`src/rtl/tick_timer.sv`:
```
// Loadable countdown timer driven by single-cycle tick pulses.
// Emits a one-cycle done pulse on expiry; supports pause, abort and restart.
module tick_timer #(
  parameter int N_BIT = 16
) (
  input  logic             clkin,
  input  logic             rst,
  input  logic             tick,
  input  logic             start,
  input  logic [N_BIT-1:0] load_val,
  input  logic             pause,
  input  logic             abort,
  output logic [N_BIT-1:0] count,
  output logic             busy,
  output logic             paused,
  output logic             done
);

  typedef enum logic [1:0] {
    IDLE   = 2'b00,
    RUN    = 2'b01,
    PAUSED = 2'b10
  } state_t;

  state_t state;

  localparam logic [N_BIT-1:0] ZERO = '0;
  localparam logic [N_BIT-1:0] ONE  = N_BIT'(1);

  always_ff @(posedge clkin) begin
    if (rst) begin
      state  <= IDLE;
      count  <= ZERO;
      busy   <= 1'b0;
      paused <= 1'b0;
      done   <= 1'b0;
    end else begin
      done <= 1'b0;
      case (state)
        IDLE: begin
          // A zero load expires immediately without ever becoming busy.
          if (!abort && start) begin
            if (load_val != ZERO) begin
              count <= load_val;
              state <= RUN;
              busy  <= 1'b1;
            end else begin
              count <= ZERO;
              done  <= 1'b1;
            end
          end
        end

        RUN, PAUSED: begin
          if (abort) begin
            state  <= IDLE;
            count  <= ZERO;
            busy   <= 1'b0;
            paused <= 1'b0;
          end else if (start) begin
            paused <= 1'b0;
            if (load_val != ZERO) begin
              count <= load_val;
              state <= RUN;
              busy  <= 1'b1;
            end else begin
              count <= ZERO;
              done  <= 1'b1;
              state <= IDLE;
              busy  <= 1'b0;
            end
          end else if (state == PAUSED) begin
            // Releasing pause consumes the edge; a coincident tick is dropped.
            if (!pause) begin
              state  <= RUN;
              paused <= 1'b0;
            end
          end else if (pause) begin
            state  <= PAUSED;
            paused <= 1'b1;
          end else if (tick) begin
            if (count > ONE) begin
              count <= count - ONE;
            end else begin
              count <= ZERO;
              done  <= 1'b1;
              state <= IDLE;
              busy  <= 1'b0;
            end
          end
        end

        default: begin
          state  <= IDLE;
          count  <= ZERO;
          busy   <= 1'b0;
          paused <= 1'b0;
        end
      endcase
    end
  end

endmodule

```
`config.mk`:
```
export PLATFORM = asap7
export DESIGN_NAME = tick_timer
export DESIGN_NICKNAME = d
export VERILOG_FILES = /design/src/rtl/tick_timer.sv
export SDC_FILE = /design/constraint.sdc
export NUM_CORES = 1
export LEC_CHECK = 0
export BUFFER_PORTS_ARGS = -buffer_cell BUFx2_ASAP7_75t_R
export CAP_MARGIN = 20
export CORE_MARGIN = 1
export CORE_UTILIZATION = 30
export CORNER = TC
export CTS_CLUSTER_SIZE = 8
export DETAILED_ROUTE_END_ITERATION = 8
export PLACE_DENSITY_LB_ADDON = 0.1
export SETUP_SLACK_MARGIN = 20.0
export SKIP_CTS_REPAIR_TIMING = 1
export SLEW_MARGIN = 20
export SYNTH_ARGS = -nofsm -noshare
export SYNTH_HDL_FRONTEND = slang
export SYNTH_SLANG_ARGS = --single-unit
export TNS_END_PERCENT = 50
```
`constraint.sdc`:
```
# times in ps, capacitances in fF
create_clock -name clkin -period 350 [get_ports clkin]
set_input_delay 52.5 -clock clkin [delete_from_list [all_inputs] [get_ports clkin]]
set_output_delay 52.5 -clock clkin [all_outputs]
set_load 1 [all_outputs]
```
`asap7_excerpts/config.mk`:
```
# From asap7/config.mk (excerpt)
# A value set with ?= is a default, which the design's own settings replace.
export DONT_USE_CELLS          = *x1p*_ASAP7* *xp*_ASAP7*
export DONT_USE_CELLS          += SDF* ICG*
export MIN_ROUTING_LAYER       ?= M2
export MIN_CLK_ROUTING_LAYER   ?= M4
export MAX_ROUTING_LAYER       ?= M7
```
`asap7_excerpts/tech.lef`:
```
# From asap7/lef/asap7_tech_1x_201209.lef (excerpt)
LAYER M2
  TYPE ROUTING ;
  DIRECTION HORIZONTAL ;
  WIDTH 0.018 ;
  PITCH 0.045 0.036 ;
END M2
LAYER M3
  TYPE ROUTING ;
  DIRECTION VERTICAL ;
  PITCH 0.036 ;
  WIDTH 0.018 ;
END M3
LAYER M4
  TYPE ROUTING ;
  DIRECTION HORIZONTAL ;
  PITCH 0.048 ;
  WIDTH 0.024 ;
END M4
LAYER M5
  TYPE ROUTING ;
  DIRECTION VERTICAL ;
  PITCH 0.048 ;
  WIDTH 0.024 ;
END M5
LAYER M6
  TYPE ROUTING ;
  DIRECTION HORIZONTAL ;
  PITCH 0.064 ;
  WIDTH 0.032 ;
END M6
LAYER M7
  TYPE ROUTING ;
  DIRECTION VERTICAL ;
  PITCH 0.064 ;
  WIDTH 0.032 ;
  TYPE ROUTING ;
  DIRECTION VERTICAL ;
END M7
# From asap7/lef/asap7sc7p5t_28_R_1x_220121a.lef (excerpt)
SITE asap7sc7p5t
  CLASS CORE ;
  SIZE 0.054 BY 0.270 ;
END asap7sc7p5t
```
`asap7_excerpts/setRC.tcl`:
```
# From asap7/setRC.tcl (excerpt)
# Resistance in kohm and capacitance in fF, per um of wire. Final timing uses extracted values instead.
set_layer_rc -layer M2 -resistance 4.62311E-02 -capacitance 1.84542E-01
set_layer_rc -layer M3 -resistance 3.63251E-02 -capacitance 1.53955E-01
set_layer_rc -layer M4 -resistance 2.03083E-02 -capacitance 1.89434E-01
set_layer_rc -layer M5 -resistance 1.93005E-02 -capacitance 1.71593E-01
set_layer_rc -layer M6 -resistance 1.18619E-02 -capacitance 1.76146E-01
set_layer_rc -layer M7 -resistance 1.25311E-02 -capacitance 1.47030E-01
set_wire_rc -signal -resistance 3.23151E-02 -capacitance 1.73323E-01
set_wire_rc -clock -resistance 5.13971E-02 -capacitance 1.44549E-01
```
`asap7_excerpts/cells.lib`:
```
/* Parts of the Liberty data used for synthesis and timing (excerpt, values as in the source). It
   holds, for a selection of cell families, the type with the most total area after synthesis of the
   first run. It also covers part of the worst setup path after layout of the first run. Delay
   tables are given for some arcs of that path, cut to the rows and columns near its slews and
   loads. Where several tables fit an arc's edges, the slowest sets its delay; tables that set no
   delay on this path are left out. The other tables are samples, cut to their first index points.
   Units and nominal conditions, the same in each file, are given once. Everything else is left out.
   */
/* asap7/lib/NLDM/asap7sc7p5t_AO_RVT_TT_nldm_211120.lib.gz */
library (asap7sc7p5t_AO_RVT_TT_nldm_211120) {
  delay_model : table_lookup;
  capacitive_load_unit (1,ff);
  leakage_power_unit : "1pW";
  time_unit : "1ps";
  voltage_unit : "1V";
  nom_temperature : 25;
  nom_voltage : 0.7;
  operating_conditions (PVT_0P7V_25C) {
    process : 1;
    temperature : 25;
    voltage : 0.7;
  }
  lu_table_template (delay_template_7x7_x1) {
    variable_1 : input_net_transition;
    variable_2 : total_output_net_capacitance;
  }
  cell (AO32x1_ASAP7_75t_R) {
    area : 0.11664;
    leakage_power () {
      value : 118.948;
    }
    pin (Y) {
      direction : output;
      function : "(A1 * A2 * A3) + (B1 * B2)";
      timing () {
        related_pin : "B2";
        timing_sense : positive_unate;
        timing_type : combinational;
        when : "(A1 * A2 * !A3 * B1)";
        cell_fall (delay_template_7x7_x1) {
          index_1 ("20, 40, 80");
          index_2 ("0.72, 1.44");
          values ( \
            "33.2229, 36.674", \
            "39.9461, 43.3726", \
            "50.4957, 54.0789" \
          );
        }
      }
    }
    pin (A1) {
      direction : input;
      capacitance : 0.502399;
      rise_capacitance : 0.498511;
      fall_capacitance : 0.502399;
    }
    pin (A2) {
      direction : input;
      capacitance : 0.416872;
      rise_capacitance : 0.416872;
      fall_capacitance : 0.413182;
    }
    pin (A3) {
      direction : input;
      capacitance : 0.465327;
      rise_capacitance : 0.465327;
      fall_capacitance : 0.461051;
    }
    pin (B1) {
      direction : input;
      capacitance : 0.443051;
      rise_capacitance : 0.443051;
      fall_capacitance : 0.443037;
    }
    pin (B2) {
      direction : input;
      capacitance : 0.401133;
      rise_capacitance : 0.401133;
      fall_capacitance : 0.395474;
    }
  }
}
/* asap7/lib/NLDM/asap7sc7p5t_INVBUF_RVT_TT_nldm_220122.lib.gz */
library (asap7sc7p5t_INVBUF_RVT_TT_nldm_211120) {
  cell (INVx1_ASAP7_75t_R) {
    area : 0.04374;
    leakage_power () {
      value : 51.1588;
    }
    pin (Y) {
      direction : output;
      function : "!A";
    }
    pin (A) {
      direction : input;
      capacitance : 0.619928;
      rise_capacitance : 0.619928;
      fall_capacitance : 0.619647;
    }
  }
}
/* asap7/lib/NLDM/asap7sc7p5t_OA_RVT_TT_nldm_211120.lib.gz */
library (asap7sc7p5t_OA_RVT_TT_nldm_211120) {
  cell (OA21x2_ASAP7_75t_R) {
    area : 0.10206;
    leakage_power () {
      value : 177.822;
    }
    pin (Y) {
      direction : output;
      function : "(A1 * B) + (A2 * B)";
    }
    pin (A1) {
      direction : input;
      capacitance : 0.554684;
      rise_capacitance : 0.547145;
      fall_capacitance : 0.554684;
    }
    pin (A2) {
      direction : input;
      capacitance : 0.584891;
      rise_capacitance : 0.583924;
      fall_capacitance : 0.584891;
    }
    pin (B) {
      direction : input;
      capacitance : 0.572654;
      rise_capacitance : 0.572654;
      fall_capacitance : 0.565111;
    }
  }
}
/* asap7/lib/NLDM/asap7sc7p5t_SEQ_RVT_TT_nldm_220123.lib */
library (asap7sc7p5t_SEQ_RVT_TT_nldm_220123) {
  lu_table_template (delay_template_7x7) {
    variable_1 : input_net_transition;
    variable_2 : total_output_net_capacitance;
  }
  power_lut_template (passive_power_template_7x1) {
    variable_1 : input_transition_time;
  }
  cell (DFFHQNx1_ASAP7_75t_R) {
    area : 0.2916;
    leakage_power () {
      value : 229.737;
    }
    pin (QN) {
      direction : output;
      function : "IQN";
      timing () {
        related_pin : "CLK";
        timing_sense : non_unate;
        timing_type : rising_edge;
        cell_rise (delay_template_7x7) {
          index_1 ("40, 80");
          index_2 ("2.88, 5.76, 11.52");
          values ( \
            "70.0953, 83.3979, 107.046", \
            "77.5282, 90.8352, 114.478" \
          );
        }
      }
    }
    pin (CLK) {
      direction : input;
      capacitance : 0.474736;
      rise_capacitance : 0.474467;
      fall_capacitance : 0.474736;
      internal_power () {
        when : "(!D * !QN)";
        fall_power (passive_power_template_7x1) {
          index_1 ("5, 10, 20");
          values ( \
            "0.573837, 0.570405, 0.564506" \
          );
        }
      }
    }
    pin (D) {
      direction : input;
      capacitance : 0.558822;
      rise_capacitance : 0.558822;
      fall_capacitance : 0.555706;
    }
    ff (IQN,IQNN) {
      clocked_on : "CLK";
      next_state : "!D";
    }
  }
}
/* asap7/lib/NLDM/asap7sc7p5t_SIMPLE_RVT_TT_nldm_211120.lib.gz */
library (asap7sc7p5t_SIMPLE_RVT_TT_nldm_211120) {
  lu_table_template (delay_template_7x7_x1) {
    variable_1 : input_net_transition;
    variable_2 : total_output_net_capacitance;
  }
  cell (AND4x1_ASAP7_75t_R) {
    area : 0.10206;
    leakage_power () {
      value : 92.1278;
    }
    pin (Y) {
      direction : output;
      function : "(A * B * C * D)";
      timing () {
        related_pin : "B";
        timing_sense : positive_unate;
        timing_type : combinational;
        cell_rise (delay_template_7x7_x1) {
          index_1 ("5, 10, 20, 40, 80");
          index_2 ("0.72, 1.44, 2.88, 5.76, 11.52, 23.04");
          values ( \
            "27.9987, 32.177, 39.1535, 51.4281, 74.5674, 120.1", \
            "29.0644, 33.2194, 40.2012, 52.5087, 75.6358, 121.175", \
            "31.2459, 35.3909, 42.3627, 54.6418, 77.7874, 123.332", \
            "35.6354, 39.8292, 46.6872, 59.0501, 82.215, 127.782", \
            "42.0412, 46.3338, 53.5603, 66.1227, 89.52, 135.085" \
          );
        }
      }
    }
    pin (A) {
      direction : input;
      capacitance : 0.59462;
      rise_capacitance : 0.593463;
      fall_capacitance : 0.59462;
    }
    pin (B) {
      direction : input;
      capacitance : 0.552521;
      rise_capacitance : 0.552521;
      fall_capacitance : 0.541169;
    }
    pin (C) {
      direction : input;
      capacitance : 0.549304;
      rise_capacitance : 0.549304;
      fall_capacitance : 0.53609;
    }
    pin (D) {
      direction : input;
      capacitance : 0.567779;
      rise_capacitance : 0.567779;
      fall_capacitance : 0.554802;
    }
  }
  cell (NOR2x2_ASAP7_75t_R) {
    area : 0.1458;
    pin (Y) {
      direction : output;
      function : "(!A * !B)";
      timing () {
        related_pin : "B";
        timing_sense : negative_unate;
        timing_type : combinational;
        cell_fall (delay_template_7x7_x1) {
          index_1 ("20, 40, 80");
          index_2 ("11.52, 23.04");
          values ( \
            "29.4381, 48.2054", \
            "36.6075, 55.2911", \
            "48.8873, 69.9344" \
          );
        }
      }
    }
    pin (A) {
      direction : input;
      capacitance : 1.93079;
      rise_capacitance : 1.86264;
      fall_capacitance : 1.93079;
    }
    pin (B) {
      direction : input;
      capacitance : 2.05083;
      rise_capacitance : 2.05083;
      fall_capacitance : 2.04352;
    }
  }
}
```
-- After elaboration in Yosys (flattened, before gate mapping)
Index checks and enable logic that the tools add are counted.
- register bits after elaboration: 21
- input port bits: 22
- output and inout port bits: 19
- word-level logic and storage cells: 74
- add/sub/neg operators: 1
- order comparisons: 1
- equal/unequal tests: 12
- multiplexer cells: 45
- bitwise logic cells: 1
- reduce and logical (&&, ||, !) cells: 9
- operators by type and width (operator ; count):
    2-to-1 mux 16 bit ; 8
    case mux 16 bit (2 select lines) ; 1
    2-to-1 mux 1 bit ; 23
    2-to-1 mux 2 bit ; 9
    > comparator 16 x 1 -> 1 bit, second input constant ; 1
    inequality test 4 bit, second input constant ; 4
    nonzero test 16 bit ; 1
    subtractor 16 x 1 -> 16 bit, second input constant ; 1
    inequality test 6 bit, second input constant ; 2
    inequality test 5 bit, second input constant ; 2
    case mux 1 bit (2 select lines) ; 3
    AND reduction 6 bit ; 1
    AND reduction 5 bit ; 1
    inequality test 2 bit, second input constant ; 2
    case mux 2 bit (2 select lines) ; 1
    AND reduction 4 bit ; 1
    AND reduction 3 bit ; 1
    == test 2 x 1 -> 1 bit, second input constant ; 1
    == test 2 bit, second input constant ; 1
    zero test 2 bit ; 1
    OR reduction 2 bit ; 1
    logical AND 1 bit ; 1
    zero test 1 bit ; 1
    inverter 1 bit ; 1

-- Logic depth before layout (Yosys ltp)
Gate-level depths: netlist of the first run.
- depth in word-level cells: 8
- depth in mapped cells: 7
- mapped depth without buffers: 5

-- Worst setup path after synthesis of the first run
OpenSTA, ideal clock, no wires.
- path type: reg-to-reg
- from: reg count[3]
- to: reg count[11]
- library setup time: 6.8 ps
- data arrival time: 270.3 ps
- path slack: 72.9 ps
- stages on the path, launching flop included: 6
- buffers on the path: 0
- clock period less this slack: 277.1 ps
- cell sequence: DFFHQNx1 AND5x2 AND5x1 XNOR2x2 AO221x2 OA211x2
- word-level cells in the longest chain between the ends: 8
- elaborated cells on any way between the ends: 9
- those cells by class: 1 x add/sub; 1 x order compare; 7 x mux
- RTL lines (item ; line ; RTL):
    from (decl) ; 13 ; output logic [N_BIT-1:0] count,
    from (signal assigned) ; 44 ; count <= load_val;
    from (signal assigned) ; 63 ; count <= load_val;
    from (signal assigned) ; 83 ; count <= count - ONE;
    subtractor 16 x 1 -> 16 bit or > comparator 16 x 1 -> 1 bit (tied branches) ; 83, 82 ;
    2-to-1 mux 16 bit (*) ; 82 ; if (count > ONE) begin
    2-to-1 mux 16 bit (*) ; 81 ; end else if (tick) begin
    2-to-1 mux 16 bit (*) ; 78 ; end else if (pause) begin
    2-to-1 mux 16 bit (*) ; 72 ; end else if (state == PAUSED) begin
    2-to-1 mux 16 bit (*) ; 60 ; end else if (start) begin
    2-to-1 mux 16 bit (*) ; 55 ; if (abort) begin
    case mux 16 bit (2 select lines) (*) ; 39 ; case (state)
Every way passes the cells marked *; elsewhere a longest branch is shown, timed or not. The select of a mux whose other input is x is not followed.
A chain may end at the register's enable or synchronous reset.

-- Worst setup path in the final report of the first run
- from: reg count[1]
- to: reg count[3]
The elaborated chain is that of the path after synthesis.

-- Cells and area after synthesis of the first run, for the excerpt's cell types
- instances and area (cell type ; count ; area of all instances (um2)):
    DFFHQNx1 ; 21 ; 6.124
    AO32x1 ; 18 ; 2.100
    INVx1 ; 28 ; 1.225
    OA21x2 ; 8 ; 0.816
    AND4x1 ; 7 ; 0.714
    NOR2x2 ; 1 ; 0.146
    other types (31) ; 96 ; 10.775
    total ; 179 ; 21.899

-- Worst setup path after layout of the first run, arc by arc
Loads are pin plus wire capacitance. Wire resistance can move a delay away from a plain table lookup.
- path type: reg-to-reg
- clock arrival at the launching flip-flop: 51.5 ps
- arc by arc (cell type ; pins ; edges ; wire delay to the input (ps) ; input transition (ps) ; load capacitance (fF) ; arc delay (ps) ; output arrival (ps)):
    DFFHQNx1 ; CLK -> QN ; rise -> rise ; 0.0 ; 45.3 ; 5.22 ; 81.7 ; 133.2
    AND4x1 ; B -> Y ; rise -> rise ; 0.3 ; 58.2 ; 0.73 ; 38.6 ; 172.1
    AND4x1 ; B -> Y ; rise -> rise ; 0.1 ; 15.3 ; 7.23 ; 59.2 ; 231.3
    NOR2x2 ; B -> Y ; rise -> fall ; 0.7 ; 72.4 ; 11.55 ; 43.8 ; 275.8
    AO32x1 ; B2 -> Y ; fall -> fall ; 5.7 ; 60.3 ; 0.55 ; 44.5 ; 326.0
    AO32x1 ; A3 -> Y ; fall -> fall ; 0.0 ; 11.5 ; 0.59 ; 31.0 ; 357.1
- data arrival time: 357.1 ps
- data required time: 401.0 ps
- path slack: 43.9 ps

==> results of run 1 <==
==> cells by family (layout without fill, tap and decap cells) <==
family / after synthesis / in the layout / share of synthesized area
and+or+nand+nor: 59 / 59 / 0.282
DFF: 21 / 21 / 0.280
xor gates and xnor gates: 3 / 3 / 0.0226
AOI/OAI and AO/OA: 58 / 58 / 0.315
buffers and inverters: 38 / 75 / 0.101
==> path summary, 6_finish.rpt <==
path | endpoint | depth (start not counted) | slack, ps | from
worst min-delay path | count[8] | 2 | 19 | rst
worst max-delay path | count[3] | 5 | 44 | count[1]
worst max register to register | count[3] | 5 | 44 | count[1]
worst min register to register | busy | 2 | 67 | busy
==> cell usage in the layout, fill, tap and decap left out, drive strengths merged, types with 3 or more instances in the layout <==
| cell type | n |
|---|---|
| AND4 | 11 |
| OR3 | 4 |
| OAI21 | 7 |
| OR2 | 7 |
| OR4 | 3 |
| AND5 | 4 |
| BUF | 47 |
| DFFHQN | 21 |
| XNOR2 | 3 |
| NAND2 | 7 |
| AO21 | 9 |
| NAND3 | 3 |
| NOR2 | 5 |
| AO221 | 3 |
| AO32 | 18 |
| INV | 28 |
| AND3 | 6 |
| OA211 | 4 |
| OA21 | 8 |
| AND2 | 6 |
==> where the power goes <==
group | leakage, nW | internal (mW) | switching (mW) | total [mW]
combinational | 16.1 | 0.0340 | 0.0346 | 0.0685
clock | 0.512 | 0.0209 | 0.0259 | 0.0468
sequential | 4.69 | 0.0769 | 0.00586 | 0.0828
total | 21.3 | 0.132 | 0.0663 | 0.198
==> area by class of cell <==
class / count / area [um2]
clock buffers: 4 / 0.423
fillers: 407 / 44.6
inverters: 28 / 1.22
multi-input cells: 120 / 13.6
flip-flops and latches: 21 / 6.12
well taps: 62 / 1.81
repair buffers: 43 / 3.18
==> routing by layer <==
layer | track usage | share of wire
M2 | 0.155 | 0.44
M3 | 0.123 | 0.45
M4 | 0.0175 | 0.072
M5 | 0.0186 | 0.031
M6 | 0 | 0
M7 | 0 | 0
==> metrics by stage <==
step	setup slack, ps	hold WS [ps]	utilization
6_report	43.9	18.9	0.371
5_1_grt	36.8	17.7	0.371
4_1_cts	50.5	18.5	0.371
3_5_place_dp	50.7	69.8	0.365
3_3_place_gp	55.1	68.9	0.365
2_1_floorplan	72.9	66.9	-
==> registers in the layout, indices dropped and copies added (netlist names) <==
register,count
count,16
state,2
busy,1
done,1
paused,1
==> flow_metrics.tcl, run 1 <==
set metrics [dict create \
    outcome "finished clean" \
    wl_per_cell_um 2.09 \
    timing.final.crit_period_ps 306 \
    cp-start-kind "flop" \
    p_per_area_mw_per_mm2 7520 \
    dp_cells 274 \
    grt_pass1_vias 1836 \
    m4_length_um 42 \
    fin_nets 239 \
    clkLatencyLatePin_ps 52 \
    finalHoldViolations 0 \
    grt_pass1_wl_um 908 \
    critPathKind "reg2reg" \
    synth_top_area_frac 0.280 \
    drt_iter0_drc 51 \
    syn-mean-instance-area_um2 0.122 \
    power.total_uw 198 \
    tightest_slew_ps 79.2 \
    grt-ovfl-total 0 \
    critical_path_required_ps 401 \
    cts_buffer_depth 2 \
    ys_seq_area_frac 0.280 \
    synth_most_common_cell "INVx1" \
    synth_area_leaders "DFFHQNx1 28%, AO32x1 9.6%, INVx1 5.6%" \
    endpoint_kind "flop" \
    cts_num_sinks 21 \
    path_buf_inv 0 \
    yosysUniqueCellTypes 37 \
    dp_hpwl_um 446 \
    wirelength_um 582 \
    die_x_um 10.5 \
    ys.flop_type "DFFHQNx1" \
    htreeDepth 1 \
    vias_per_cell 6.82 \
    grt_max_degree 18 \
    cts_tree "done" \
    instances_no_fill 278 \
    syn-num-nets 201 \
    root_buffer "BUFx2" \
    dpl-instance-area_um2 25.9 \
    period_share 0.875 \
    port_buffers 40 \
    drive_above_1_share 0.398 \
    cp_cell_sequence "AND4x1 -> AND4x1 -> NOR2x2 -> AO32x1 -> AO32x1" \
    synthesis.area_um2 21.9 \
    final_cell_area_um2 26.3 \
    crit_fanout 17 \
    num_antenna_cells 0 \
    via_count 1897 \
    yosysWarnings 1 \
    max_cap_viol_count 0 \
    max-vdd-ir-drop_mv 1.47 \
    fin_worst_skew_ps 6.16 \
    setup_viol 0 \
    antenna_left 0 \
    die-area_um2 111 \
    grt_setup_unrepaired "false" \
    netlist_instances 179 \
    yosys-top-cells-count "28 x INVx1, 21 x DFFHQNx1, 18 x AO32x1" \
    io-pin-count 41 \
    wl_m2_um 257 \
    core_um2 71.0 \
    cp_slowest_stage_delay_ps 82 \
    drc 0 \
    routabilityCongestion 0.543 \
    setup_tns_ps 0 \
    wl_m3_um 264 \
    final_max_slew_viol_count 0 \
    layout-area-overhead-vs-synth_pct 20.2 \
    start_util 0.309 \
    yosysTopAreaCell "DFFHQNx1" \
    arrival_ps 357 \
    async_reset_ff_frac 0 \
    numCtsBuffers 3 \
    synth-seq-cells 21 \
    cp_top_family "simple AND/OR/NAND/NOR gates" \
    clk_pin_slew_ps 45 \
    fmax_mhz 3270 \
    p_leak_nw 21.3 \
    max_slew_margin 0.752 \
    cpMaxStageDelayCell "DFFHQNx1" \
    rows 31 \
    die_height_um 10.5 \
    grt.total_usage 0.0646 \
    firstDrtPassIters 3 \
    hold_path_class "in2reg" \
]
Note: power is estimated with default switching activity, not from simulation.
==> run 2: changes to the inputs <==
--- a/config.mk
+++ b/config.mk
@@ -10,9 +10,11 @@
 export CORE_MARGIN = 1
 export CORE_UTILIZATION = 30
 export CORNER = TC
+export CTS_BUF_LIST = BUFx4_ASAP7_75t_R
 export CTS_CLUSTER_SIZE = 8
 export DETAILED_ROUTE_END_ITERATION = 8
-export PLACE_DENSITY_LB_ADDON = 0.1
+export HOLD_SLACK_MARGIN = 6.0
+export PLACE_DENSITY_LB_ADDON = 0.15
 export SETUP_SLACK_MARGIN = 20.0
 export SKIP_CTS_REPAIR_TIMING = 1
 export SLEW_MARGIN = 20
==> run 2 against run 1 <==
  * Global-route usage down 0.20 points
  * Cell count decreased by 0.36%
  * Register-to-register slack better by 2 ps
  * Sequential cell count did not move
  * Fmax up 0.72%
  * Clock power decreased by 13%
  * Critical path depth stayed put
  * Non-clock buffer count down 1
  * Worst setup slack gained 2.2 ps
  * Clock skew is 2.9 ps lower
  * Critical path type unchanged
  * Largest power group unchanged
==> flow_metrics.tcl, run 2 (synthesis gave the netlist of run 1 again) <==
set metrics [dict create \
    dp_cells 273 \
    grt_pass1_vias 1776 \
    port_buffers 40 \
    max_slew_margin 0.706 \
    die-area_um2 111 \
    setup_viol 0 \
    outcome "finished clean" \
    vias_per_cell 6.73 \
    wl_per_cell_um 2.07 \
    die_x_um 10.5 \
    fin_worst_skew_ps 3.30 \
    start_util 0.309 \
    firstDrtPassIters 4 \
    cp-start-kind "flop" \
    wirelength_um 574 \
    max-vdd-ir-drop_mv 1.63 \
    drt_iter0_drc 49 \
    timing.final.crit_period_ps 304 \
    arrival_ps 356 \
    core_um2 71.0 \
    routabilityCongestion 0.534 \
    dpl-instance-area_um2 25.8 \
    rows 31 \
    cts_num_sinks 21 \
    cts_buffer_depth 2 \
    p_leak_nw 21.0 \
    grt-ovfl-total 0 \
    drc 0 \
    layout-area-overhead-vs-synth_pct 19.6 \
    finalHoldViolations 0 \
    grt_max_degree 18 \
    largest_reg_flops 16 \
    num_antenna_cells 0 \
    setup_tns_ps 0 \
    p_per_area_mw_per_mm2 7350 \
    clkLatencyLatePin_ps 54 \
    numCtsBuffers 3 \
    root_buffer "BUFx4" \
    critical_path_required_ps 402 \
    crit_fanout 17 \
    antenna_left 0 \
    endpoint_kind "flop" \
    final_cell_area_um2 26.2 \
    tightest_slew_ps 93.9 \
    top_regs "count: 16 flops, state: 2 flops" \
    grt_pass1_wl_um 878 \
    hold_path_class "in2reg" \
    grt.total_usage 0.0626 \
    fin_nets 238 \
    clk_pin_slew_ps 25 \
    fmax_mhz 3290 \
    htreeDepth 1 \
    final_cell_mix "40 x BUFx2, 28 x INVx1, 21 x DFFHQNx1" \
    die_height_um 10.5 \
    dp_hpwl_um 435 \
    cts_tree "done" \
    critPathKind "reg2reg" \
    io-pin-count 41 \
    instances_no_fill 277 \
    grt_setup_unrepaired "false" \
    top_register "count" \
    max_cap_viol_count 0 \
    utilization 0.369 \
    final_max_slew_viol_count 0 \
    whs_ps 20.0 \
    period_share 0.868 \
    via_count 1864 \
    layout_commonest_cell "BUFx2" \
    drive_above_1_share 0.395 \
]
## run 2: changes by cell type in the layout (fill, tap and decap cells not counted)
cell,previous run,this run
INVx2,0,1
BUFx2,43,40
BUFx3,3,2
BUFx10,1,0
BUFx4,0,3
## run 2: power by group
part	leakage, nW	switching, mW	internal, mW	total (mW)
combinational	15.9	0.0343	0.0338	0.0681
clock	0.409	0.0245	0.0164	0.0409
sequential	4.69	0.00614	0.0772	0.0833
total	21.0	0.0650	0.127	0.192
## run 2: stage by stage
stage / worst slack (ps) / total power, mW
2_1_floorplan: 72.9 / 0.140
3_3_place_gp: 56.5 / 0.154
3_5_place_dp: 51.0 / 0.154
4_1_cts: 48.3 / 0.193
5_1_grt: 39.5 / 0.199
6_report: 46.1 / 0.192
## run 2: critical path, cell delays in order, from the launching register on
cell	delay (ps)
DFFHQNx1	77
AND4x1	39
AND4x1	59
NOR2x2	43
AO221x2	45
OA211x2	35
## run 2: layer usage
layer,wire [um],vias up,share of wire,global-route usage
M1,-,742,-,-
M7,0,-,0,0
M6,0,0,0,0
M2,239,990,0.42,0.144
M3,266,109,0.46,0.119
M4,47,23,0.082,0.0219
M5,21,0,0.037,0.0198
## run 2: cell type report
type                       instances  area, um2
clock buffer                       3      0.306
multi-input combinational        120       13.6
fill                             370       44.8
timing repair buffer              42       3.09
sequential                        21       6.12
tap                               62       1.81
inverter                          28       1.22
clock inverter                     1     0.0583
## run 2: final timing paths
check                              start       end  slack (ps)  cells after the start
worst max-delay path            count[1]  count[0]          46                      5
worst min register to register      busy      busy          69                      2
worst max register to register  count[1]  count[0]          46                      5
worst min-delay path                 rst  count[8]          20                      2
